File: src/rtl/ahb_to_axi_bridge_if.sv
// rtl/ahb_to_axi_bridge_if.sv - AHB-Lite and AXI4 bus interfaces used by the bridge
interface ahb_bus_if;
    logic [31:0] haddr;
    logic [1:0]  htrans;
    logic        hwrite;
    logic [2:0]  hsize;
    logic [2:0]  hburst;
    logic [31:0] hwdata;
    logic [31:0] hrdata;
    logic        hready;
    logic        hresp;

    modport satellite_to_mux (
        input  haddr, htrans, hwrite, hsize, hburst, hwdata,
        output hrdata, hready, hresp
    );
endinterface

interface axi_bus_if;
    logic [3:0]  awid;
    logic [31:0] awaddr;
    logic [7:0]  awlen;
    logic [2:0]  awsize;
    logic [1:0]  awburst;
    logic        awvalid;
    logic        awready;
    logic [31:0] wdata;
    logic [3:0]  wstrb;
    logic        wlast;
    logic        wvalid;
    logic        wready;
    logic [1:0]  bresp;
    logic        bvalid;
    logic        bready;
    logic [3:0]  arid;
    logic [31:0] araddr;
    logic [7:0]  arlen;
    logic [2:0]  arsize;
    logic [1:0]  arburst;
    logic        arvalid;
    logic        arready;
    logic [31:0] rdata;
    logic [1:0]  rresp;
    logic        rvalid;
    logic        rready;

    modport controller_to_mux (
        output awid, awaddr, awlen, awsize, awburst, awvalid,
        input  awready,
        output wdata, wstrb, wlast, wvalid,
        input  wready,
        input  bresp, bvalid,
        output bready,
        output arid, araddr, arlen, arsize, arburst, arvalid,
        input  arready,
        input  rdata, rresp, rvalid,
        output rready
    );
endinterface

File: src/rtl/ahb_to_axi_bridge.sv
// rtl/ahb_to_axi_bridge.sv - AHB-Lite to single-beat AXI bridge; optional posted writes via AHB_AXI_POSTED_WRITE_EN
module ahb_to_axi_bridge #(
    parameter logic [3:0] AXI_ID            = 4'h0,
    parameter bit         AHB_ERR_ON_EXOKAY = 1'b0
) (
    input  logic                 clk,
    input  logic                 nrst,
    ahb_bus_if.satellite_to_mux  ahb,
    axi_bus_if.controller_to_mux axi
`ifdef AHB_AXI_POSTED_WRITE_EN
    ,
    output logic                 posted_err
`endif
);

    typedef enum logic [2:0] {
        IDLE    = 3'd0,
        WR_DATA = 3'd1,
        WR_AXI  = 3'd2,
        RD_ADDR = 3'd3,
        RD_DATA = 3'd4,
        ERR1    = 3'd5,
        ERR2    = 3'd6,
        PW_WAIT = 3'd7
    } state_t;

    state_t      state_q,   state_d;
    logic [31:0] addr_q,    addr_d;
    logic [2:0]  size_q,    size_d;
    logic        write_q,   write_d;
    logic [31:0] wdata_q,   wdata_d;
    logic [3:0]  wstrb_q,   wstrb_d;
    logic [31:0] wb_addr_q, wb_addr_d;
    logic [2:0]  wb_size_q, wb_size_d;
    logic        aw_done_q, aw_done_d;
    logic        w_done_q,  w_done_d;

    logic        wr_active;
    logic        aw_valid;
    logic        w_valid;
    logic        ar_valid;
    logic        r_ready;
    logic        accept;
    logic        hready_c;
    logic        hresp_c;
    logic [31:0] hrdata_c;

    logic        unused_hburst;
    assign unused_hburst = ^ahb.hburst;

    function automatic logic is_err(input logic [1:0] resp);
        return resp[1] || (AHB_ERR_ON_EXOKAY && (resp == 2'b01));
    endfunction

    function automatic logic [3:0] strb_for(input logic [2:0] sz, input logic [1:0] a);
        case (sz)
            3'd0:    return 4'b0001 << a;
            3'd1:    return 4'b0011 << {a[1], 1'b0};
            default: return 4'b1111;
        endcase
    endfunction

`ifdef AHB_AXI_POSTED_WRITE_EN
    logic pw_active_q,  pw_active_d;
    logic posted_err_q, posted_err_d;

    assign wr_active  = pw_active_q;
    assign posted_err = posted_err_q;

    // Background write tracker: armed when the write buffer fills, retired by B; B errors become sticky
    always_comb begin
        pw_active_d  = pw_active_q;
        posted_err_d = posted_err_q;
        if (state_q == WR_DATA) begin
            pw_active_d = 1'b1;
        end else if (pw_active_q && axi.bvalid) begin
            pw_active_d = 1'b0;
            if (is_err(axi.bresp)) begin
                posted_err_d = 1'b1;
            end
        end
    end
`else
    logic unused_write;
    assign unused_write = write_q;
    assign wr_active    = (state_q == WR_AXI);
`endif

    // AW/W/B engine: AW and W each handshake once per write; done flags clear when B retires the write
    always_comb begin
        aw_done_d = aw_done_q;
        w_done_d  = w_done_q;
        aw_valid  = wr_active && !aw_done_q;
        w_valid   = wr_active && !w_done_q;
        if (wr_active && axi.bvalid) begin
            aw_done_d = 1'b0;
            w_done_d  = 1'b0;
        end else begin
            if (aw_valid && axi.awready) begin
                aw_done_d = 1'b1;
            end
            if (w_valid && axi.wready) begin
                w_done_d = 1'b1;
            end
        end
    end

    // Main FSM: AHB data-phase control and accept-point handling
    always_comb begin
        state_d   = state_q;
        addr_d    = addr_q;
        size_d    = size_q;
        write_d   = write_q;
        wdata_d   = wdata_q;
        wstrb_d   = wstrb_q;
        wb_addr_d = wb_addr_q;
        wb_size_d = wb_size_q;
        hready_c  = 1'b0;
        hresp_c   = 1'b0;
        hrdata_c  = 32'd0;
        ar_valid  = 1'b0;
        r_ready   = 1'b0;
        accept    = 1'b0;

        case (state_q)
            IDLE: begin
                hready_c = 1'b1;
                accept   = 1'b1;
            end
            WR_DATA: begin
                wdata_d   = ahb.hwdata;
                wstrb_d   = strb_for(size_q, addr_q[1:0]);
                wb_addr_d = addr_q;
                wb_size_d = size_q;
`ifdef AHB_AXI_POSTED_WRITE_EN
                hready_c  = 1'b1;
                accept    = 1'b1;
`else
                state_d   = WR_AXI;
`endif
            end
`ifndef AHB_AXI_POSTED_WRITE_EN
            WR_AXI: begin
                if (axi.bvalid) begin
                    if (is_err(axi.bresp)) begin
                        state_d = ERR1;
                    end else begin
                        hready_c = 1'b1;
                        accept   = 1'b1;
                    end
                end
            end
`endif
            RD_ADDR: begin
                ar_valid = 1'b1;
                if (axi.arready) begin
                    state_d = RD_DATA;
                end
            end
            RD_DATA: begin
                r_ready = 1'b1;
                if (axi.rvalid) begin
                    if (is_err(axi.rresp)) begin
                        state_d = ERR1;
                    end else begin
                        hready_c = 1'b1;
                        hrdata_c = axi.rdata;
                        accept   = 1'b1;
                    end
                end
            end
            ERR1: begin
                hresp_c = 1'b1;
                state_d = ERR2;
            end
            ERR2: begin
                hresp_c  = 1'b1;
                hready_c = 1'b1;
                accept   = 1'b1;
            end
`ifdef AHB_AXI_POSTED_WRITE_EN
            PW_WAIT: begin
                if (axi.bvalid) begin
                    state_d = write_q ? WR_DATA : RD_ADDR;
                end
            end
`endif
            default: begin
                state_d = IDLE;
            end
        endcase

        if (accept) begin
            if (ahb.htrans[1]) begin
                addr_d  = ahb.haddr;
                size_d  = ahb.hsize;
                write_d = ahb.hwrite;
                state_d = ahb.hwrite ? WR_DATA : RD_ADDR;
`ifdef AHB_AXI_POSTED_WRITE_EN
                if (pw_active_d) begin
                    state_d = PW_WAIT;
                end
`endif
            end else begin
                state_d = IDLE;
            end
        end
    end

    // State and datapath registers, synchronous active-low reset
    always_ff @(posedge clk) begin
        if (!nrst) begin
            state_q      <= IDLE;
            addr_q       <= 32'd0;
            size_q       <= 3'd0;
            write_q      <= 1'b0;
            wdata_q      <= 32'd0;
            wstrb_q      <= 4'd0;
            wb_addr_q    <= 32'd0;
            wb_size_q    <= 3'd0;
            aw_done_q    <= 1'b0;
            w_done_q     <= 1'b0;
`ifdef AHB_AXI_POSTED_WRITE_EN
            pw_active_q  <= 1'b0;
            posted_err_q <= 1'b0;
`endif
        end else begin
            state_q      <= state_d;
            addr_q       <= addr_d;
            size_q       <= size_d;
            write_q      <= write_d;
            wdata_q      <= wdata_d;
            wstrb_q      <= wstrb_d;
            wb_addr_q    <= wb_addr_d;
            wb_size_q    <= wb_size_d;
            aw_done_q    <= aw_done_d;
            w_done_q     <= w_done_d;
`ifdef AHB_AXI_POSTED_WRITE_EN
            pw_active_q  <= pw_active_d;
            posted_err_q <= posted_err_d;
`endif
        end
    end

    assign ahb.hready  = hready_c;
    assign ahb.hresp   = hresp_c;
    assign ahb.hrdata  = hrdata_c;

    assign axi.awid    = AXI_ID;
    assign axi.awaddr  = wb_addr_q;
    assign axi.awlen   = 8'd0;
    assign axi.awsize  = wb_size_q;
    assign axi.awburst = 2'b01;
    assign axi.awvalid = aw_valid;
    assign axi.wdata   = wdata_q;
    assign axi.wstrb   = wstrb_q;
    assign axi.wlast   = 1'b1;
    assign axi.wvalid  = w_valid;
    assign axi.bready  = wr_active;
    assign axi.arid    = AXI_ID;
    assign axi.araddr  = addr_q;
    assign axi.arlen   = 8'd0;
    assign axi.arsize  = size_q;
    assign axi.arburst = 2'b01;
    assign axi.arvalid = ar_valid;
    assign axi.rready  = r_ready;

endmodule

File: src/flat_wrapper.sv
// flat-port wrapper written by rule: the top's interface ports become plain ports
module ahb_to_axi_bridge_flat 
#(
    parameter logic [3:0] AXI_ID            = 4'h0,
    parameter bit         AHB_ERR_ON_EXOKAY = 1'b0
)
  (clk, nrst, ahb_haddr, ahb_htrans, ahb_hwrite, ahb_hsize, ahb_hburst, ahb_hwdata, ahb_hrdata, ahb_hready, ahb_hresp, axi_awid, axi_awaddr, axi_awlen, axi_awsize, axi_awburst, axi_awvalid, axi_awready, axi_wdata, axi_wstrb, axi_wlast, axi_wvalid, axi_wready, axi_bresp, axi_bvalid, axi_bready, axi_arid, axi_araddr, axi_arlen, axi_arsize, axi_arburst, axi_arvalid, axi_arready, axi_rdata, axi_rresp, axi_rvalid, axi_rready);
  ahb_bus_if ahb_i ();
  axi_bus_if axi_i ();
  input  logic clk;
  input  logic nrst;
  input wire logic [$bits(ahb_i.haddr)-1:0] ahb_haddr;
  input wire logic [$bits(ahb_i.htrans)-1:0] ahb_htrans;
  input wire logic [$bits(ahb_i.hwrite)-1:0] ahb_hwrite;
  input wire logic [$bits(ahb_i.hsize)-1:0] ahb_hsize;
  input wire logic [$bits(ahb_i.hburst)-1:0] ahb_hburst;
  input wire logic [$bits(ahb_i.hwdata)-1:0] ahb_hwdata;
  output wire logic [$bits(ahb_i.hrdata)-1:0] ahb_hrdata;
  output wire logic [$bits(ahb_i.hready)-1:0] ahb_hready;
  output wire logic [$bits(ahb_i.hresp)-1:0] ahb_hresp;
  output wire logic [$bits(axi_i.awid)-1:0] axi_awid;
  output wire logic [$bits(axi_i.awaddr)-1:0] axi_awaddr;
  output wire logic [$bits(axi_i.awlen)-1:0] axi_awlen;
  output wire logic [$bits(axi_i.awsize)-1:0] axi_awsize;
  output wire logic [$bits(axi_i.awburst)-1:0] axi_awburst;
  output wire logic [$bits(axi_i.awvalid)-1:0] axi_awvalid;
  input wire logic [$bits(axi_i.awready)-1:0] axi_awready;
  output wire logic [$bits(axi_i.wdata)-1:0] axi_wdata;
  output wire logic [$bits(axi_i.wstrb)-1:0] axi_wstrb;
  output wire logic [$bits(axi_i.wlast)-1:0] axi_wlast;
  output wire logic [$bits(axi_i.wvalid)-1:0] axi_wvalid;
  input wire logic [$bits(axi_i.wready)-1:0] axi_wready;
  input wire logic [$bits(axi_i.bresp)-1:0] axi_bresp;
  input wire logic [$bits(axi_i.bvalid)-1:0] axi_bvalid;
  output wire logic [$bits(axi_i.bready)-1:0] axi_bready;
  output wire logic [$bits(axi_i.arid)-1:0] axi_arid;
  output wire logic [$bits(axi_i.araddr)-1:0] axi_araddr;
  output wire logic [$bits(axi_i.arlen)-1:0] axi_arlen;
  output wire logic [$bits(axi_i.arsize)-1:0] axi_arsize;
  output wire logic [$bits(axi_i.arburst)-1:0] axi_arburst;
  output wire logic [$bits(axi_i.arvalid)-1:0] axi_arvalid;
  input wire logic [$bits(axi_i.arready)-1:0] axi_arready;
  input wire logic [$bits(axi_i.rdata)-1:0] axi_rdata;
  input wire logic [$bits(axi_i.rresp)-1:0] axi_rresp;
  input wire logic [$bits(axi_i.rvalid)-1:0] axi_rvalid;
  output wire logic [$bits(axi_i.rready)-1:0] axi_rready;
  assign ahb_i.haddr = ahb_haddr;
  assign ahb_i.htrans = ahb_htrans;
  assign ahb_i.hwrite = ahb_hwrite;
  assign ahb_i.hsize = ahb_hsize;
  assign ahb_i.hburst = ahb_hburst;
  assign ahb_i.hwdata = ahb_hwdata;
  assign ahb_hrdata = ahb_i.hrdata;
  assign ahb_hready = ahb_i.hready;
  assign ahb_hresp = ahb_i.hresp;
  assign axi_awid = axi_i.awid;
  assign axi_awaddr = axi_i.awaddr;
  assign axi_awlen = axi_i.awlen;
  assign axi_awsize = axi_i.awsize;
  assign axi_awburst = axi_i.awburst;
  assign axi_awvalid = axi_i.awvalid;
  assign axi_i.awready = axi_awready;
  assign axi_wdata = axi_i.wdata;
  assign axi_wstrb = axi_i.wstrb;
  assign axi_wlast = axi_i.wlast;
  assign axi_wvalid = axi_i.wvalid;
  assign axi_i.wready = axi_wready;
  assign axi_i.bresp = axi_bresp;
  assign axi_i.bvalid = axi_bvalid;
  assign axi_bready = axi_i.bready;
  assign axi_arid = axi_i.arid;
  assign axi_araddr = axi_i.araddr;
  assign axi_arlen = axi_i.arlen;
  assign axi_arsize = axi_i.arsize;
  assign axi_arburst = axi_i.arburst;
  assign axi_arvalid = axi_i.arvalid;
  assign axi_i.arready = axi_arready;
  assign axi_i.rdata = axi_rdata;
  assign axi_i.rresp = axi_rresp;
  assign axi_i.rvalid = axi_rvalid;
  assign axi_rready = axi_i.rready;
  ahb_to_axi_bridge #(.AXI_ID(AXI_ID), .AHB_ERR_ON_EXOKAY(AHB_ERR_ON_EXOKAY)) u_core (.clk(clk), .nrst(nrst), .ahb(ahb_i), .axi(axi_i));
endmodule
File: config.mk
export PLATFORM = ihp-sg13g2
export DESIGN_NAME = ahb_to_axi_bridge_flat
export DESIGN_NICKNAME = d
export VERILOG_FILES = /design/src/rtl/ahb_to_axi_bridge_if.sv /design/src/rtl/ahb_to_axi_bridge.sv /design/src/flat_wrapper.sv
export SDC_FILE = /design/constraint.sdc
export NUM_CORES = 1
export LEC_CHECK = 0
export BUFFER_PORTS_ARGS = -buffer_cell sg13g2_buf_2
export CORE_UTILIZATION = 50
export DETAILED_ROUTE_END_ITERATION = 16
export PLACE_DENSITY = 0.93
export RECOVER_POWER = 50
export SLEW_MARGIN = 20
export SYNTH_ARGS = -nofsm -noshare
export SYNTH_HDL_FRONTEND = slang
export SYNTH_SLANG_ARGS = --single-unit
File: constraint.sdc
create_clock -name clk -period 1.65 [get_ports clk]
set_input_delay 0.2475 -clock clk [delete_from_list [all_inputs] [get_ports clk]]
set_output_delay 0.2475 -clock clk [all_outputs]
set_load 0.005 [all_outputs]
==> results of run 1 <==
## metal layers
metal   share of wire  track usage  vias to the layer above
Metal1              -            -                     2623
Metal2           0.58        0.279                     2127
Metal3           0.41        0.153                       66
Metal4          0.012            0                        0
Metal5              0            0                        -
## layout make-up
class	count	share of cell area
multi-input cells	399	0.264
flip-flops and latches	111	0.423
repair buffers	316	0.200
clock inverters	1	0.000423
clock buffers	17	0.0305
tie cells	140	0.0790
inverters	7	0.00324
## logic make-up (layout without fill, tap and decap cells)
kind of cell    count (synthesis)  in the layout  share of synthesized area
buf+inv                        76            341                     0.0819
xor+xnor                        1              1                    0.00151
flops                         111            111                      0.564
other cells                     2            140                    0.00151
simple gates                  273            273                      0.227
compound gates                125            125                      0.123
## power groups by stage
stage | clock network [W] | logic [W] | registers, W
6_report | 0.00135 | 0.000765 | 0.00398
5_1_grt | 0.00149 | 0.000860 | 0.00399
4_1_cts | 0.00139 | 0.000802 | 0.00398
3_5_place_dp | 0 | 0.000798 | 0.00402
3_3_place_gp | 0 | 0.000779 | 0.00401
2_1_floorplan | 0 | 0.000510 | 0.00400
## flip-flops by register name, indices dropped and copies added (netlist names)
name	count
u_core.axi.wstrb	4
u_core.axi.awsize	3
u_core.axi.arsize	3
u_core.w_done_q	1
u_core.state_q	3
u_core.axi.awaddr	32
u_core.aw_done_q	1
u_core.axi.wdata	32
u_core.axi.araddr	32
## worst max-delay path: stages, from the launching register on
cell and delay, ns:
dfrbpq_1 0.26, inv_2 0.09, nand2_2 0.08, nor2_2 0.08
buf_2 0.12, buf_2 0.13, and2_1 0.11, buf_2 0.08
## timing repair
item	in CTS	in global routing
setup buffers	2	0
cloned	0	0
hold buffers	0	0
pin swaps	1	0
endpoints found under the setup margin	15	15
resized for setup	1	2
## worst max path at each step
stage	end	slack [ns]	cells after the start
after floorplan	ahb_hrdata[10]	0.59	5
after global placement	ahb_hrdata[22]	0.28	7
after detailed placement	ahb_hrdata[26]	0.25	7
after CTS	ahb_hrdata[11]	0.07	7
after global routing	ahb_hrdata[26]	0.02	7
final	ahb_hrdata[11]	0.13	7
## cells in the mapped netlist
| cell type | number | share of area |
|---|---|---|
| nand3b_1 | 1 | 0.0013 |
| nand2b_2 | 2 | 0.0030 |
| a221oi_1 | 4 | 0.0060 |
| or2_1 | 2 | 0.0019 |
| inv_2 | 1 | 0.00075 |
| buf_4 | 2 | 0.0030 |
| buf_1 | 42 | 0.032 |
| or4_1 | 1 | 0.0015 |
| nand2_1 | 170 | 0.13 |
| buf_8 | 13 | 0.032 |
| inv_1 | 6 | 0.0034 |
| and2_1 | 34 | 0.032 |
| buf_2 | 12 | 0.011 |
| a21o_1 | 2 | 0.0026 |
| o21ai_1 | 8 | 0.0075 |
| nor2b_2 | 2 | 0.0026 |
| xnor2_1 | 1 | 0.0015 |
| a21oi_2 | 5 | 0.0075 |
| a21oi_1 | 106 | 0.10 |
| tiehi | 1 | 0.00075 |
| nor3_1 | 1 | 0.00094 |
| tielo | 1 | 0.00075 |
| nor2_1 | 11 | 0.0083 |
| nand2_2 | 2 | 0.0023 |
| or3_1 | 1 | 0.0013 |
| dfrbpq_1 | 111 | 0.56 |
| nand2b_1 | 43 | 0.040 |
| nor2_2 | 1 | 0.0011 |
| and4_1 | 1 | 0.0015 |
| nand4_1 | 1 | 0.0011 |
## per-stage QoR
step	hold slack, ns	setup WS [ns]	total power [W]	cell area [um^2]
global placement	0.278	0.285	0.00479	12700
CTS	0.0586	0.0726	0.00617	13100
finish	0.0763	0.135	0.00610	12900
floorplan	0.262	0.586	0.00451	10600
detailed placement	0.288	0.251	0.00482	12700
global route	0.0404	0.0187	0.00634	12900
==> metrics.cfg, run 1 <==
[floorplan]
fp.coreArea_um2=18800
ios=290
die_height_um=174
initial_utilization=0.512
tap_cells=0
fp.dieW_um=174
placementRows=36
dieArea_um2=30200

[detailed_routing]
wl_metal2_um=13600
final_antenna_net_count=0
wl_per_cell_um=23.7
vias_per_cell=4.86
first_pass_iters=4
wl_metal3_um=9610
wl_metal4_um=275
totalWireLength_um=23500
vias=4816
drc=0
drtIter0Drc=192

[grt]
grt_pass1_wl_um=35900
grt_antenna_before_repair=0
track_usage=0.104
grt_pass1_vias=5004
grt_overflow_total=0
grt_max_degree=17

[status]
status=finished with violations
violations=max-fanout violations

[clock_tree]
path_clk_slew_ns=0.04
cts_root_buf=buf_4
cts.sinks=111
cts_tree=done
clkLatencyLatePin_ns=0.34
h-tree-depth=4
clk_path_buf_depth=2
cts_made_buffers=17

[place]
dp_cells=971
dp_hpwl_um=19800
gp_congestion=0.571
portBuffers=254

[synth]
syn-cell-area_um2=9640
ys_types=30
yosysWarnings=1
ys_ff_latch=111
synth_cells=588
ys_seq_area_frac=0.564
avgSynthCellArea_um2=16.4

[worst_setup_path]
worstSetupPathType=flip-flop to output pin
rr_endpoint=u_core.axi.araddr[3]
critPathRequiredTime_ns=1.40
r2r_start=u_core.state_q[1]
worstSetupStartpoint=u_core.state_q[0]
startpoint_type=flip-flop
critPathArrivalTime_ns=1.27
critPathMaxFanout=8
r2r.worst_path.cells=7
reg2reg_slack_ns=0.34
critPathCaptureType=output pin

[final_layout]
finish.utilization=0.684
layout_common_cells=nand2_1, buf_1, buf_2, tiehi, dfrbpq_1
drive_above_1_share=0.187
mostFrequentLayoutCell=nand2_1
fin_nets=1108
multi_input_area_um2=3390
fin_cells=991
n_antenna_cell=0
fillers=1001
syn2layout_area_growth_pct=33.5
seqCellArea_um2=5440

[min_path]
hold_path_end=u_core.axi.araddr[23]
worstHoldStart=ahb_haddr[23]
hold_class=input port to flip-flop
hold-path-cell-count=3

[run]
maxCapViolations=0

[power_and_ir_drop]
p_sw_frac=0.186
clockPowerShare=0.222
comb_power_share=0.126
internal_power_w=0.00496
leakagePower_nw=427
p_seq_frac=0.652
power_density_nw_per_um2=474
power_switching_w=0.00113
vdd_ir_drop_max_v=0.00861

[timing]
drv_fanout=1
drv_slew=0
maxSlewHeadroom=0.920
clock_skew_ns=0.00655
fin_crit_ns=1.52
max_freq_ghz=0.660
rsz0062_at_grt=false
setup_viol=0
setup_tns_ns=0
worst_pin_slew_ns=0.201
fin_crit_sh=0.918
finalHoldViolCount=0

(Power assumes the default switching activity.)
==> run 2: changes to the inputs <==
==> constraint.sdc (replaced) <==
create_clock -name clk -period 1.65 [get_ports clk]
set_input_delay 0.165 -clock clk [delete_from_list [all_inputs] [get_ports clk]]
set_output_delay 0.165 -clock clk [all_outputs]
set_load 0.005 [all_outputs]
==> metrics.cfg, run 2 (synthesis results as in run 1) <==
[power_and_ir_drop]
p_seq_frac=0.642
clockPowerShare=0.219
power_density_nw_per_um2=452
power_switching_w=0.00117
p_sw_frac=0.189
comb_power_share=0.139
total_power_w=0.00620
leakagePower_nw=398
internal_power_w=0.00502
vdd_ir_drop_max_v=0.00967

[timing]
rsz0062_at_grt=false
max_freq_ghz=0.660
maxSlewHeadroom=0.911
setup_tns_ns=0
fin_crit_sh=0.918
finalHoldViolCount=0
worst_pin_slew_ns=0.223
fin_crit_ns=1.51
drv_fanout=1
setup_viol=0
drv_slew=0
clock_skew_ns=0.00672

[floorplan]
fp.coreArea_um2=18800
placementRows=36
initial_utilization=0.512
fp.dieW_um=174
dieArea_um2=30200
ios=290
die_height_um=174
tap_cells=0

[clock_tree]
cts_tree=done
cts_root_buf=buf_4
cts_made_buffers=17
cts.sinks=111
path_clk_slew_ns=0.04
clk_path_buf_depth=2
clkLatencyLatePin_ns=0.33
h-tree-depth=4

[detailed_routing]
first_pass_iters=5
drc=0
drtIter0Drc=299
wl_metal2_um=15300
wl_metal4_um=828
wl_metal3_um=10000
top_layer=Metal4
wl_per_cell_um=25.0
vias_per_cell=5.03
vias=5263
final_antenna_net_count=0
totalWireLength_um=26100

[place]
dp_hpwl_um=20300
gp_congestion=0.576
portBuffers=254

[final_layout]
layout_common_cells=nand2_1, buf_1, buf_2, tiehi, dfrbpq_1
syn2layout_area_growth_pct=42.2
fillers=909
drive_above_1_share=0.173
n_antenna_cell=0
fin_nets=1163

[worst_setup_path]
critPathArrivalTime_ns=1.35
startpoint_type=flip-flop
worstSetupPathType=flip-flop to output pin
critPathCaptureType=output pin
critPathRequiredTime_ns=1.48
critPathMaxFanout=8

[run]
maxCapViolations=0

[status]
status=finished with violations
violations=max-fanout violations

[grt]
track_usage=0.109
grt_max_degree=17
grt_overflow_total=0
grt_pass1_vias=5110
grt_antenna_before_repair=0
grt_pass1_wl_um=37400

[min_path]
hold_class=input port to flip-flop

-- run 2: changes by cell type in the layout (fill, tap and decap cells not counted) --
| cell | change |
|---|---|
| buf_1 | +8 |
| dfrbpq_1 | +1 |
| dfrbpq_2 | -1 |
| dlygate4sd3_1 | +50 |
| buf_4 | -1 |
| buf_2 | -2 |
-- run 2: critical path: stages, from the launching register on --
cell and delay (ns):
dfrbpq_1 0.22, nor2b_2 0.14, nand2_2 0.09, nor2_2 0.10, buf_2 0.13, buf_2 0.13, and2_1 0.11, buf_2 0.08
-- run 2: area by class of cell --
cell class | instances | area (um^2) | area share
clock inverters | 1 | 5.44 | 0.000397
flip-flops and latches | 111 | 5440 | 0.397
clock buffers | 17 | 392 | 0.0286
tie cells | 140 | 1020 | 0.0741
inverters | 7 | 41.7 | 0.00304
multi-input cells | 399 | 3390 | 0.248
repair buffers | 371 | 3420 | 0.250
-- run 2: power groups by stage --
stage                     Combinational [W]  Clock (W)  Sequential [W]
final                              0.000860    0.00136         0.00398
after global routing               0.000946    0.00149         0.00399
after CTS                          0.000849    0.00138         0.00398
after detailed placement           0.000795          0         0.00402
after global placement             0.000773          0         0.00401
after floorplan                    0.000510          0         0.00400
-- run 2: path summary, 6_finish.rpt --
| check | from | to | slack [ns] | depth (start not counted) |
|---|---|---|---|---|
| worst max-delay path | u_core.state_q[2] | ahb_hrdata[12] | 0.14 | 7 |
| worst max register to register | u_core.state_q[1] | u_core.axi.araddr[5] | 0.32 | 6 |
| worst min register to register | u_core.axi.wdata[18] | u_core.axi.wdata[18] | 0.30 | 2 |
| worst min-delay path | ahb_hwdata[0] | u_core.axi.wdata[0] | 0.01 | 3 |
-- run 2: timing repair --
item                                   in CTS  in global routing
setup endpoints to repair                  15                 15
endpoints found under the hold margin      35                 15
resized for setup                           1                  2
hold buffers                               35                 15
setup buffers                               1                  3
pin swaps                                   0                  1
-- run 2: metal layers --
| layer | GRT usage | vias up |
|---|---|---|
| Metal1 | - | 2730 |
| Metal2 | 0.302 | 2407 |
| Metal3 | 0.151 | 126 |
| Metal4 | 0 | 0 |
| Metal5 | 0 | - |
-- run 2: through the flow --
stage | hold slack [ns] | cell area, um^2 | setup WS [ns] | cells | util
2_1_floorplan | 0.252 | 10600 | 0.659 | 726 | -
3_3_place_gp | 0.276 | 12700 | 0.362 | 974 | 0.673
3_5_place_dp | 0.289 | 12700 | 0.288 | 974 | 0.673
4_1_cts | 0.000358 | 13600 | 0.00264 | 1028 | 0.725
5_1_grt | -0.00334 | 13700 | 0.0191 | 1046 | 0.729
6_report | 0.0129 | 13700 | 0.136 | 1046 | 0.729
